==> config.mk <==
export PLATFORM = asap7
export DESIGN_NAME = cordic_rotation_core
export DESIGN_NICKNAME = d
export VERILOG_FILES = /design/src/rtl/cordic_rotation_core.sv
export SDC_FILE = /design/constraint.sdc
export NUM_CORES = 1
export LEC_CHECK = 0
export BUFFER_PORTS_ARGS = -buffer_cell BUFx2_ASAP7_75t_R
export CORE_MARGIN = 1
export CORE_UTILIZATION = 30
export CORNER = BC
export DETAILED_ROUTE_END_ITERATION = 16
export PLACE_DENSITY = 0.51
export SLEW_MARGIN = 20
export SYNTH_ARGS = -nofsm -noshare
export SYNTH_HDL_FRONTEND = slang
export SYNTH_SLANG_ARGS = --single-unit
==> constraint.sdc <==
# times in ps, capacitances in fF
create_clock -name clk -period 690 [get_ports clk]
set_clock_uncertainty 10 [all_clocks]
set_input_delay 138 -clock clk [delete_from_list [all_inputs] [get_ports clk]]
set_output_delay 138 -clock clk [all_outputs]
set_load 0.5 [all_outputs]
==> src/rtl/cordic_rotation_core.sv <==
// Iterative rotation-mode CORDIC (cos/sin of a Q2.14 angle), one micro-rotation per clock,
// built on three ripple-carry add/sub lanes. Optional input clamping: `define CORDIC_CLAMP_EN.

module cordic_addsub #(
    parameter int WIDTH = 16
) (
    input  logic [WIDTH-1:0] a,
    input  logic [WIDTH-1:0] b,
    input  logic             op,
    input  logic             en,
    output logic [WIDTH-1:0] sum
);
    logic [WIDTH-1:0] raw;

    // op=1 subtracts: a + ~b + 1, with the +1 entering as the carry-in of bit 0.
    generate
        for (genvar gi = 0; gi < WIDTH; gi++) begin : g_bit
            logic c_in;
            logic b_eff;
            assign b_eff = b[gi] ^ op;
            if (gi == 0) begin : g_cin0
                assign c_in = op;
            end else begin : g_cin
                assign c_in = g_bit[gi-1].g_carry.c_out;
            end
            assign raw[gi] = a[gi] ^ b_eff ^ c_in;
            if (gi < WIDTH - 1) begin : g_carry
                logic c_out;
                assign c_out = (a[gi] & b_eff) | (c_in & (a[gi] ^ b_eff));
            end
        end
    endgenerate

    assign sum = en ? raw : '0;
endmodule

module cordic_rotation_core #(
    parameter int BITWIDTH   = 16,
    parameter int ITERATIONS = 16
) (
    input  logic                clk,
    input  logic                rst_n,
    input  logic                in_valid,
    output logic                in_ready,
    input  logic [BITWIDTH-1:0] angle_in,
    output logic                out_valid,
    input  logic                out_ready,
    output logic [BITWIDTH-1:0] cos_out,
    output logic [BITWIDTH-1:0] sin_out,
    output logic                busy,
    output logic                range_err
);
    generate
        if (BITWIDTH != 16) begin : g_bad_width
            $error("cordic_rotation_core: BITWIDTH must be 16 (arctan table is 16-bit)");
        end
        if (ITERATIONS < 1 || ITERATIONS > 16) begin : g_bad_iter
            $error("cordic_rotation_core: ITERATIONS must be in 1..16");
        end
    endgenerate

    localparam int CW = (ITERATIONS > 2) ? $clog2(ITERATIONS) : 1;
    localparam logic [CW-1:0] LAST_ITER = CW'(ITERATIONS - 1);
    localparam logic [BITWIDTH-1:0] K_INIT = BITWIDTH'(9949);

    localparam logic [1:0] IDLE = 2'd0;
    localparam logic [1:0] RUN  = 2'd1;
    localparam logic [1:0] HOLD = 2'd2;

    logic [1:0]          state_reg;
    logic [BITWIDTH-1:0] x_reg, y_reg, z_reg;
    logic [CW-1:0]       iter_reg;
    logic [BITWIDTH-1:0] cos_reg, sin_reg;
    logic [BITWIDTH-1:0] angle_load;

    function automatic logic [15:0] atan_lookup(input logic [3:0] idx);
        case (idx)
            4'd0:    atan_lookup = 16'd12868;
            4'd1:    atan_lookup = 16'd7596;
            4'd2:    atan_lookup = 16'd4014;
            4'd3:    atan_lookup = 16'd2037;
            4'd4:    atan_lookup = 16'd1023;
            4'd5:    atan_lookup = 16'd512;
            4'd6:    atan_lookup = 16'd256;
            4'd7:    atan_lookup = 16'd128;
            4'd8:    atan_lookup = 16'd64;
            4'd9:    atan_lookup = 16'd32;
            4'd10:   atan_lookup = 16'd16;
            4'd11:   atan_lookup = 16'd8;
            4'd12:   atan_lookup = 16'd4;
            4'd13:   atan_lookup = 16'd2;
            4'd14:   atan_lookup = 16'd1;
            default: atan_lookup = 16'd0;
        endcase
    endfunction

    logic                z_neg;
    logic [BITWIDTH-1:0] x_shift, y_shift, atan_val;
    logic [BITWIDTH-1:0] x_sum, y_sum, z_sum;

    assign z_neg    = z_reg[BITWIDTH-1];
    assign x_shift  = $signed(x_reg) >>> iter_reg;
    assign y_shift  = $signed(y_reg) >>> iter_reg;
    assign atan_val = atan_lookup(4'(iter_reg));

    // Direction d=+1 (z>=0): x subtracts, y adds, z subtracts; d=-1 flips each lane.
    cordic_addsub #(.WIDTH(BITWIDTH)) u_x_lane (
        .a(x_reg), .b(y_shift), .op(~z_neg), .en(1'b1), .sum(x_sum)
    );
    cordic_addsub #(.WIDTH(BITWIDTH)) u_y_lane (
        .a(y_reg), .b(x_shift), .op(z_neg), .en(1'b1), .sum(y_sum)
    );
    cordic_addsub #(.WIDTH(BITWIDTH)) u_z_lane (
        .a(z_reg), .b(atan_val), .op(~z_neg), .en(1'b1), .sum(z_sum)
    );

`ifdef CORDIC_CLAMP_EN
    localparam logic signed [BITWIDTH-1:0] ANGLE_MAX = 16'sd25736;
    localparam logic signed [BITWIDTH-1:0] ANGLE_MIN = -16'sd25736;
    logic clamp_hi, clamp_lo;
    logic range_err_reg;

    assign clamp_hi   = $signed(angle_in) > ANGLE_MAX;
    assign clamp_lo   = $signed(angle_in) < ANGLE_MIN;
    assign angle_load = clamp_hi ? ANGLE_MAX : (clamp_lo ? ANGLE_MIN : angle_in);
    assign range_err  = range_err_reg;

    always_ff @(posedge clk or negedge rst_n) begin
        if (!rst_n) begin
            range_err_reg <= 1'b0;
        end else if (state_reg == IDLE && in_valid) begin
            range_err_reg <= clamp_hi | clamp_lo;
        end
    end
`else
    assign angle_load = angle_in;
    assign range_err  = 1'b0;
`endif

    always_ff @(posedge clk or negedge rst_n) begin
        if (!rst_n) begin
            state_reg <= IDLE;
            x_reg     <= '0;
            y_reg     <= '0;
            z_reg     <= '0;
            iter_reg  <= '0;
            cos_reg   <= '0;
            sin_reg   <= '0;
        end else begin
            case (state_reg)
                IDLE: begin
                    if (in_valid) begin
                        x_reg     <= K_INIT;
                        y_reg     <= '0;
                        z_reg     <= angle_load;
                        iter_reg  <= '0;
                        state_reg <= RUN;
                    end
                end
                RUN: begin
                    x_reg    <= x_sum;
                    y_reg    <= y_sum;
                    z_reg    <= z_sum;
                    iter_reg <= iter_reg + 1'b1;
                    if (iter_reg == LAST_ITER) begin
                        cos_reg   <= x_sum;
                        sin_reg   <= y_sum;
                        state_reg <= HOLD;
                    end
                end
                HOLD: begin
                    if (out_ready) begin
                        state_reg <= IDLE;
                    end
                end
                default: state_reg <= IDLE;
            endcase
        end
    end

    assign in_ready  = (state_reg == IDLE);
    assign busy      = (state_reg == RUN);
    assign out_valid = (state_reg == HOLD);
    assign cos_out   = cos_reg;
    assign sin_out   = sin_reg;
endmodule

==> results of run 1 <==
[path summary, 6_finish.rpt]
kind                                          from               endpoint  slack (ps)  cells past startpoint
max in group asynchronous                    rst_n   x_reg[1]$_DFFE_PN0P_         466                      2
min                           z_reg[8]$_DFFE_PN0P_   z_reg[8]$_DFFE_PN0P_          29                      1
max reg2reg                iter_reg[1]$_DFFE_PN0P_  y_reg[15]$_DFFE_PN0P_         -10                     37
max                        iter_reg[1]$_DFFE_PN0P_  y_reg[15]$_DFFE_PN0P_         -10                     37
min in group asynchronous                    rst_n   z_reg[7]$_DFFE_PN0P_          99                      1
min reg2reg                   z_reg[8]$_DFFE_PN0P_   z_reg[8]$_DFFE_PN0P_          29                      1
[layer usage]
metal | global-route usage [%] | up-vias | part of all wire [%] | routed length, µm
M2 | 19.4 | 4516 | 44 | 1130
M7 | 0 | - | 0 | 0
M3 | 13.8 | 365 | 46 | 1160
M1 | - | 2801 | - | -
M5 | 1.81 | 0 | 2.5 | 63
M6 | 0 | 0 | 0 | 0
M4 | 2.12 | 46 | 7.7 | 197
[critical path, delay by kind of cell, from the launching register on]
family | cells | cell delay, ps
xor+xnor | 2 | 52
buf+inv | 13 | 176
compound gates | 6 | 104
fa+ha+maj | 14 | 268
simple gates | 2 | 14
flops | 1 | 57
[cells in the final DEF (no fill, tap or decap), drive strengths merged, types with 2 or more instances in the layout]
| cell type | netlist | final |
|---|---|---|
| AO32 | 21 | 21 |
| INV | 120 | 121 |
| OA211 | 47 | 47 |
| NAND2 | 78 | 78 |
| XNOR2 | 30 | 30 |
| FA | 42 | 42 |
| TIEHI | 1 | 86 |
| OA21 | 58 | 58 |
| AND2 | 31 | 31 |
| OAI21 | 5 | 5 |
| OAI22 | 11 | 11 |
| AO21 | 57 | 57 |
| NOR2 | 17 | 17 |
| AND3 | 12 | 12 |
| OR4 | 2 | 2 |
| XOR2 | 18 | 18 |
| AOI22 | 9 | 9 |
| AOI21 | 19 | 19 |
| OR3 | 16 | 16 |
| BUF | 57 | 180 |
| OR2 | 8 | 8 |
| OA31 | 2 | 2 |
| AOI211 | 6 | 6 |
| AO211 | 3 | 3 |
| AO221 | 6 | 6 |
| AO22 | 4 | 4 |
| OA22 | 2 | 2 |
| DFFASRHQN | 86 | 86 |
[Yosys cell counts, drive strengths merged]
cell type	count	area, µm²
AND2	31	2.71
AND3	12	1.06
AND4	1	0.102
AO21	57	4.99
AO211	3	0.700
AO22	4	0.525
AO221	6	0.875
AO32	21	2.45
AOI21	19	2.22
AOI211	6	1.05
AOI22	9	1.31
AOI221	1	0.204
BUF	57	4.90
DFFASRHQN	86	32.6
FA	42	8.57
INV	120	5.28
NAND2	78	7.00
NAND3	1	0.160
NOR2	17	1.55
OA21	58	5.92
OA211	47	5.48
OA22	2	0.292
OA31	2	0.437
OAI21	5	0.583
OAI22	11	1.60
OR2	8	0.700
OR3	16	1.41
OR4	2	0.204
TIEHI	1	0.0437
TIELO	1	0.0437
XNOR2	30	4.84
XOR2	18	2.89
[timing repair]
| item | 4_1_cts | 5_1_grt |
|---|---|---|
| pin swaps | 32 | 40 |
| gates resized for setup | 5 | 12 |
| setup endpoints to repair | 9 | 11 |
| cloned | 1 | 0 |
| setup buffers | 6 | 6 |
[metrics by stage]
stage	instances	utilization (%)	setup slack (ps)	hold slack, ps	setup TNS (ps)
after floorplan	857	-	0.0715	28.0	0
after global placement	1089	35.0	-28.8	29.1	-117
after detailed placement	1089	35.0	-28.7	29.2	-115
after CTS	1111	35.7	-13.9	29.4	-19.4
after global routing	1117	35.9	-44.3	30.3	-220
final	1117	35.9	-9.86	29.1	-9.98
[area by class of cell]
class / instances / share of cell area (%)
Clock buffer: 14 / 1.14
Clock inverter: 1 / 0.0598
Inverter: 120 / 4.33
Multi-Input combinational cell: 507 / 49.2
Sequential cell: 86 / 26.7
Tap cell: 136 / 3.25
Tie cell: 87 / 3.12
Timing Repair Buffer: 166 / 12.1
[cells by family after synthesis]
kind of cell	after synthesis	share of synthesized area, %
DFF	86	31.7
and+or+nand+nor	166	14.5
adders and majority gates	42	8.35
other	2	0.0852
AOI/OAI and AO/OA	251	27.9
xor gates and xnor gates	48	7.52
buffers and inverters	177	9.91
==> flow_metrics.env, run 1 <==
export IMPL_status="finished, violations left"
export IMPL_violations="negative setup slack"
export IMPL_ys_warn_count=1
export IMPL_globalplace_congestion=0.612
export IMPL_diodes=0
export IMPL_max_slew_worst_pin_slew_ps=192
export IMPL_hold_viol=0
export IMPL_grt_pass1_vias=6990
export IMPL_drive_gt1_share_pct=39.6
export IMPL_rows=68
export IMPL_report_final_slew_viol_count=0
export IMPL_die_area_um2=420
export IMPL_wl_per_cell_um=2.28
export IMPL_multi_input_area_um2=60.0
export IMPL_period_share_pct=101
export IMPL_clock_sinks=86
export IMPL_rsz0062_at_grt="true"
export IMPL_critPathMaxFanout=8
export IMPL_drt_iter0_drc=239
export IMPL_clk_pin_slew_ps=21
export IMPL_max_stage_delay_ps=57
export IMPL_die_h_um=20.5
export IMPL_die_x_um=20.5
export IMPL_track_usage_pct=7.57
export IMPL_core_area_um2=339
export IMPL_hp_class="reg2reg"
export IMPL_ant_nets=0
export IMPL_worstSetupPathType="reg2reg"
export IMPL_fillCellCount=1710
export IMPL_syn_inst=772
export IMPL_start_kind="flop"
export IMPL_relSlewSlack_pct=39.9
export IMPL_ys_types=42
export IMPL_cts_tree="built"
export IMPL_htree_levels=3
export IMPL_ys_ff_latch=86
export IMPL_area_growth_pct=18.7
export IMPL_grt_first_pass_wirelength_um=3900
export IMPL_endpoint_kind="flop"
export IMPL_firstDrtPassIters=4
export IMPL_design_area_um2=122
export IMPL_synth_area_um2=103
export IMPL_cap_violations=0
export IMPL_drc=0
export IMPL_grt_max_degree=53
export IMPL_hpwl_um=1950
export IMPL_max_freq_mhz=1430
export IMPL_crit_arrival_ps=729
export IMPL_cpMostUsedCell="FAx1"
export IMPL_period_minus_slack_ps=700
export IMPL_yosysSeqAreaShare_pct=31.7
export IMPL_dpl_cell_area_um2=119
export IMPL_crit_slowest_cell="DFFASRHQNx1"
export IMPL_initial_utilization_pct=30.3
export IMPL_cts_root_buf="BUFx4"
export IMPL_port_buffer_count=54
export IMPL_fin_ws_ps=-9.86
export IMPL_cts_buffers=9
export IMPL_syn_area_per_cell_um2=0.133
export IMPL_setup_violations_final=2
export IMPL_clock_latency_ps=50
export IMPL_num_vias=7728
export IMPL_routed_wl_um=2550
export IMPL_num_io_pins=56
export IMPL_nets=1039
export IMPL_register_area_um2=32.6
export IMPL_grt_overflow=0
export IMPL_vias_per_cell=6.92
export IMPL_cts_buffer_depth=2
export IMPL_crit_required_ps=719
export IMPL_cts_hold_buf=0
Power of run 1 is not shown: default switching activity piles up to over one toggle a cycle in this logic, so the estimate is an artifact.
==> run 2: changes to the inputs <==
- CELL_PAD_IN_SITES_DETAIL_PLACEMENT: not set -> 1
- CELL_PAD_IN_SITES_GLOBAL_PLACEMENT: not set -> 1
- CORE_UTILIZATION: 30 -> 40
- PLACE_DENSITY: 0.51 -> 0.74
==> flow_metrics.env, run 2 (synthesis gave the netlist of run 1 again) <==
export IMPL_worstSetupPathType="reg2reg"
export IMPL_r2r_setup_slack_ps=-6
export IMPL_cts_root_buf="BUFx4"
export IMPL_clock_latency_ps=50
export IMPL_wl_m3_um=1170
export IMPL_port_buffer_count=54
export IMPL_area_growth_pct=17.9
export IMPL_grt_pass1_vias=7176
export IMPL_cts_buffers=9
export IMPL_num_io_pins=56
export IMPL_die_h_um=18.0
export IMPL_hpwl_um=1850
export IMPL_die_area_um2=325
export IMPL_grt_overflow=0
export IMPL_max_slew_worst_pin_slew_ps=179
export IMPL_initial_utilization_pct=40.3
export IMPL_rsz0062_at_grt="true"
export IMPL_wl_m4_um=199
export IMPL_diodes=0
export IMPL_track_usage_pct=9.28
export IMPL_nets=1037
export IMPL_r2r_cells=35
export IMPL_period_minus_slack_ps=696
export IMPL_cpMostUsedCell="FAx1"
export IMPL_firstDrtPassIters=3
export IMPL_num_vias=7789
export IMPL_hold_viol=0
export IMPL_crit_required_ps=716
export IMPL_max_freq_mhz=1440
export IMPL_rows=59
export IMPL_critPathMaxFanout=8
export IMPL_timing_rr_start="iter_reg[1]$_DFFE_PN0P_"
export IMPL_drc=0
export IMPL_hp_class="reg2reg"
export IMPL_ant_nets=0
export IMPL_max_stage_delay_ps=58
export IMPL_cap_violations=0
export IMPL_core_area_um2=255
export IMPL_status="finished, violations left"
export IMPL_final_cell_mix="INVx1 (118), BUFx3 (95), DFFASRHQNx1 (86), TIEHIx1 (86), NAND2x1 (73)"
export IMPL_relSlewSlack_pct=44.0
export IMPL_period_share_pct=101
export IMPL_drive_gt1_share_pct=39.6
export IMPL_stdcell_count=1098
export IMPL_htree_levels=3
export IMPL_grt_max_degree=55
export IMPL_cts_buffer_depth=2
export IMPL_m2_length_um=1030
export IMPL_r2r_end="y_reg[15]$_DFFE_PN0P_"
export IMPL_final_common_cell="INVx1"
export IMPL_clock_sinks=86
export IMPL_globalplace_congestion=0.577
export IMPL_drt_iter0_drc=106
export IMPL_fin_ws_ps=-5.77
export IMPL_start_kind="flop"
export IMPL_grt_first_pass_wirelength_um=3850
export IMPL_routed_wl_um=2450
export IMPL_die_x_um=18.0
export IMPL_wl_per_cell_um=2.23
export IMPL_clk_pin_slew_ps=20
export IMPL_violations="negative setup slack"
export IMPL_maxUsedRoutingLayer="M5"
export IMPL_crit_arrival_ps=722
export IMPL_vias_per_cell=7.09
export IMPL_placed_cells=1063
export IMPL_tns_ps=-5.77
export IMPL_cp_endpoint="y_reg[15]$_DFFE_PN0P_"
export IMPL_cts_tree="built"
export IMPL_report_final_slew_viol_count=0
export IMPL_crit_slowest_cell="DFFASRHQNx1"
export IMPL_crit_start="iter_reg[1]$_DFFE_PN0P_"
export IMPL_endpoint_kind="flop"
export IMPL_setup_violations_final=1
-- run 2: cell type report --
type | instances | area, µm²
multi-input combinational | 507 | 60.0
tie | 87 | 3.81
clock inverter | 5 | 0.408
sequential | 86 | 32.6
clock buffer | 11 | 1.17
tap | 118 | 3.44
fill | 1732 | 134
inverter | 120 | 5.28
timing repair buffer | 164 | 14.4
-- run 2: through the flow --
stage	hold slack, ps	setup WS, ps	instance area, µm²	utilization (%)
6_report	29.2	-5.77	121	47.5
4_1_cts	29.6	-12.4	120	47.1
5_1_grt	30.7	-33.8	121	47.5
3_3_place_gp	29.1	-17.1	117	46.1
2_1_floorplan	28.0	0.0715	106	-
3_5_place_dp	29.4	-24.3	117	46.1
-- run 2: worst min path at each step --
| stage | depth (start not counted) | end | startpoint | slack [ps] |
|---|---|---|---|---|
| finish | 1 | z_reg[9]$_DFFE_PN0P_ | z_reg[9]$_DFFE_PN0P_ | 29 |
| global route | 1 | z_reg[9]$_DFFE_PN0P_ | z_reg[9]$_DFFE_PN0P_ | 31 |
| CTS | 1 | z_reg[9]$_DFFE_PN0P_ | z_reg[9]$_DFFE_PN0P_ | 30 |
| detailed placement | 1 | z_reg[9]$_DFFE_PN0P_ | z_reg[9]$_DFFE_PN0P_ | 29 |
| global placement | 1 | z_reg[8]$_DFFE_PN0P_ | z_reg[8]$_DFFE_PN0P_ | 29 |
| floorplan | 1 | z_reg[11]$_DFFE_PN0P_ | z_reg[11]$_DFFE_PN0P_ | 28 |
-- run 2: timing repair --
| item | in CTS | in global routing |
|---|---|---|
| pin swaps | 38 | 20 |
| gates resized for setup | 3 | 5 |
| hold buffers | 0 | 0 |
| cloned | 2 | 0 |
| setup endpoints to repair | 9 | 12 |
| setup buffers | 8 | 10 |
-- run 2: critical path, delay by kind of cell, from the launching register on --
family | cells | cell delay, ps
buffers and inverters | 12 | 162
AO/OA/AOI/OAI | 4 | 75
adder cells (fa/ha/maj) | 14 | 263
AND/OR/NAND/NOR | 2 | 36
flip-flops | 1 | 58
XOR/XNOR | 3 | 75
-- run 2: per-layer routing --
layer / global-route usage (%) / vias to the layer above
M2: 24.0 / 4575
M4: 1.93 / 40
M3: 18.0 / 376
M6: 0 / 0
M1: - / 2798
M5: 1.58 / 0
M7: 0 / -
Power of run 2 is left out for the same reason.
==> run 3: changes to the inputs <==
- PLACE_DENSITY: 0.74 -> 0.72
- clock period: 690 -> 800 ps (I/O delays scaled with it)
==> flow_metrics.env, run 3 (synthesis gave the netlist of run 1 again) <==
export IMPL_status="completed"
export IMPL_period_minus_slack_ps=766
export IMPL_utilization_pct=44.1
export IMPL_ant_nets=0
export IMPL_wl_per_cell_um=2.32
export IMPL_initial_utilization_pct=40.3
export IMPL_max_stage_delay_ps=61
export IMPL_crit_required_ps=825
export IMPL_clock_latency_ps=49
export IMPL_cpMostUsedCell="FAx1"
export IMPL_hold_depth=1
export IMPL_timing_rr_start="iter_reg[1]$_DFFE_PN0P_"
export IMPL_setup_violations_final=0
export IMPL_area_growth_pct=9.38
export IMPL_drt_iter0_drc=169
export IMPL_globalplace_congestion=0.572
export IMPL_r2r_cells=34
export IMPL_final_cell_mix="INVx1 (118), DFFASRHQNx1 (86), TIEHIx1 (86), NAND2x1 (75), OA21x2 (58)"
export IMPL_hold_end="z_reg[9]$_DFFE_PN0P_"
export IMPL_crit_slowest_cell="OA211x2"
export IMPL_num_vias=7330
export IMPL_crit_arrival_ps=792
export IMPL_grt_pass1_vias=6903
export IMPL_clock_sinks=86
export IMPL_hold_viol=0
export IMPL_clk_pin_slew_ps=22
export IMPL_diodes=0
export IMPL_drc=0
export IMPL_cts_buffer_depth=2
export IMPL_die_x_um=18.0
export IMPL_max_freq_mhz=1310
export IMPL_report_final_slew_viol_count=0
export IMPL_relSlewSlack_pct=46.0
export IMPL_die_h_um=18.0
export IMPL_cts_setup_buffers=0
export IMPL_hpwl_um=1710
export IMPL_rsz0062_at_grt="false"
export IMPL_hp_start="z_reg[9]$_DFFE_PN0P_"
export IMPL_tns_ps=0
export IMPL_routed_wl_um=2340
export IMPL_endpoint_kind="flop"
export IMPL_start_kind="flop"
export IMPL_cts_resized=0
export IMPL_hp_class="reg2reg"
export IMPL_drive_gt1_share_pct=33.1
export IMPL_track_usage_pct=8.86
export IMPL_r2r_end="cos_out[14]$_DFFE_PN0P_"
export IMPL_core_area_um2=255
export IMPL_cts_root_buf="BUFx4"
export IMPL_fin_ws_ps=33.8
export IMPL_cts_hold_buf=0
export IMPL_cp_top_family="adder cells"
export IMPL_final_common_cell="INVx1"
export IMPL_period_share_pct=95.8
export IMPL_max_slew_worst_pin_slew_ps=173
export IMPL_rows=59
export IMPL_grt_overflow=0
export IMPL_vias_per_cell=7.28
export IMPL_cts_tree="built"
export IMPL_grt_first_pass_wirelength_um=3680
export IMPL_worstSetupPathType="reg2reg"
export IMPL_htree_levels=3
export IMPL_firstDrtPassIters=4
export IMPL_port_buffer_count=54
export IMPL_die_area_um2=325
export IMPL_place_ws_ps=50.3
export IMPL_path_buf_inv=13
export IMPL_cts_buffers=9
export IMPL_r2r_setup_slack_ps=34
export IMPL_num_io_pins=56
export IMPL_critPathMaxFanout=70
export IMPL_nets=946
export IMPL_fillCellCount=1663
export IMPL_grt_max_degree=71
export IMPL_cap_violations=0
-- run 3: cell types whose count changed in the layout (fill, tap and decap cells not counted), sizes merged --
cell	previous run	this run
INV	125	123
BUF	175	86
-- run 3: per-stage QoR --
stage	hold WS [ps]	cell area [µm²]	instances
global placement	29.0	111	989
CTS	29.6	112	1005
finish	29.3	112	1007
detailed placement	29.3	111	989
floorplan	28.0	106	857
global route	30.9	112	1007
-- run 3: routing by layer --
layer	up-vias	GRT usage (%)	routed length, µm
M1	2619	-	-
M2	4325	22.9	1020
M3	347	17.3	1110
M4	39	1.63	164
M5	0	1.53	39
M6	0	0	0
M7	-	0	0
-- run 3: worst max path at each step --
stage | startpoint | end | slack (ps) | cells past startpoint
2_1_floorplan | iter_reg[0]$_DFFE_PN0P_ | y_reg[15]$_DFFE_PN0P_ | 108 | 36
3_3_place_gp | iter_reg[3]$_DFFE_PN0P_ | y_reg[15]$_DFFE_PN0P_ | 54 | 32
3_5_place_dp | iter_reg[3]$_DFFE_PN0P_ | y_reg[15]$_DFFE_PN0P_ | 50 | 32
4_1_cts | iter_reg[1]$_DFFE_PN0P_ | cos_out[14]$_DFFE_PN0P_ | 44 | 33
5_1_grt | iter_reg[0]$_DFFE_PN0P_ | cos_out[14]$_DFFE_PN0P_ | 0.7 | 34
6_report | iter_reg[1]$_DFFE_PN0P_ | cos_out[14]$_DFFE_PN0P_ | 34 | 34
-- run 3: layout make-up --
| type | count | area, µm² | share of cell area, % |
|---|---|---|---|
| Clock inverter | 3 | 0.233 | 0.208 |
| Inverter | 120 | 5.28 | 4.70 |
| Sequential cell | 86 | 32.6 | 29.0 |
| Tie cell | 87 | 3.81 | 3.39 |
| Timing Repair Buffer | 73 | 5.83 | 5.19 |
| Tap cell | 118 | 3.44 | 3.06 |
| Clock buffer | 13 | 1.31 | 1.17 |
| Multi-Input combinational cell | 507 | 59.8 | 53.3 |
Power of run 3 is left out for the same reason.
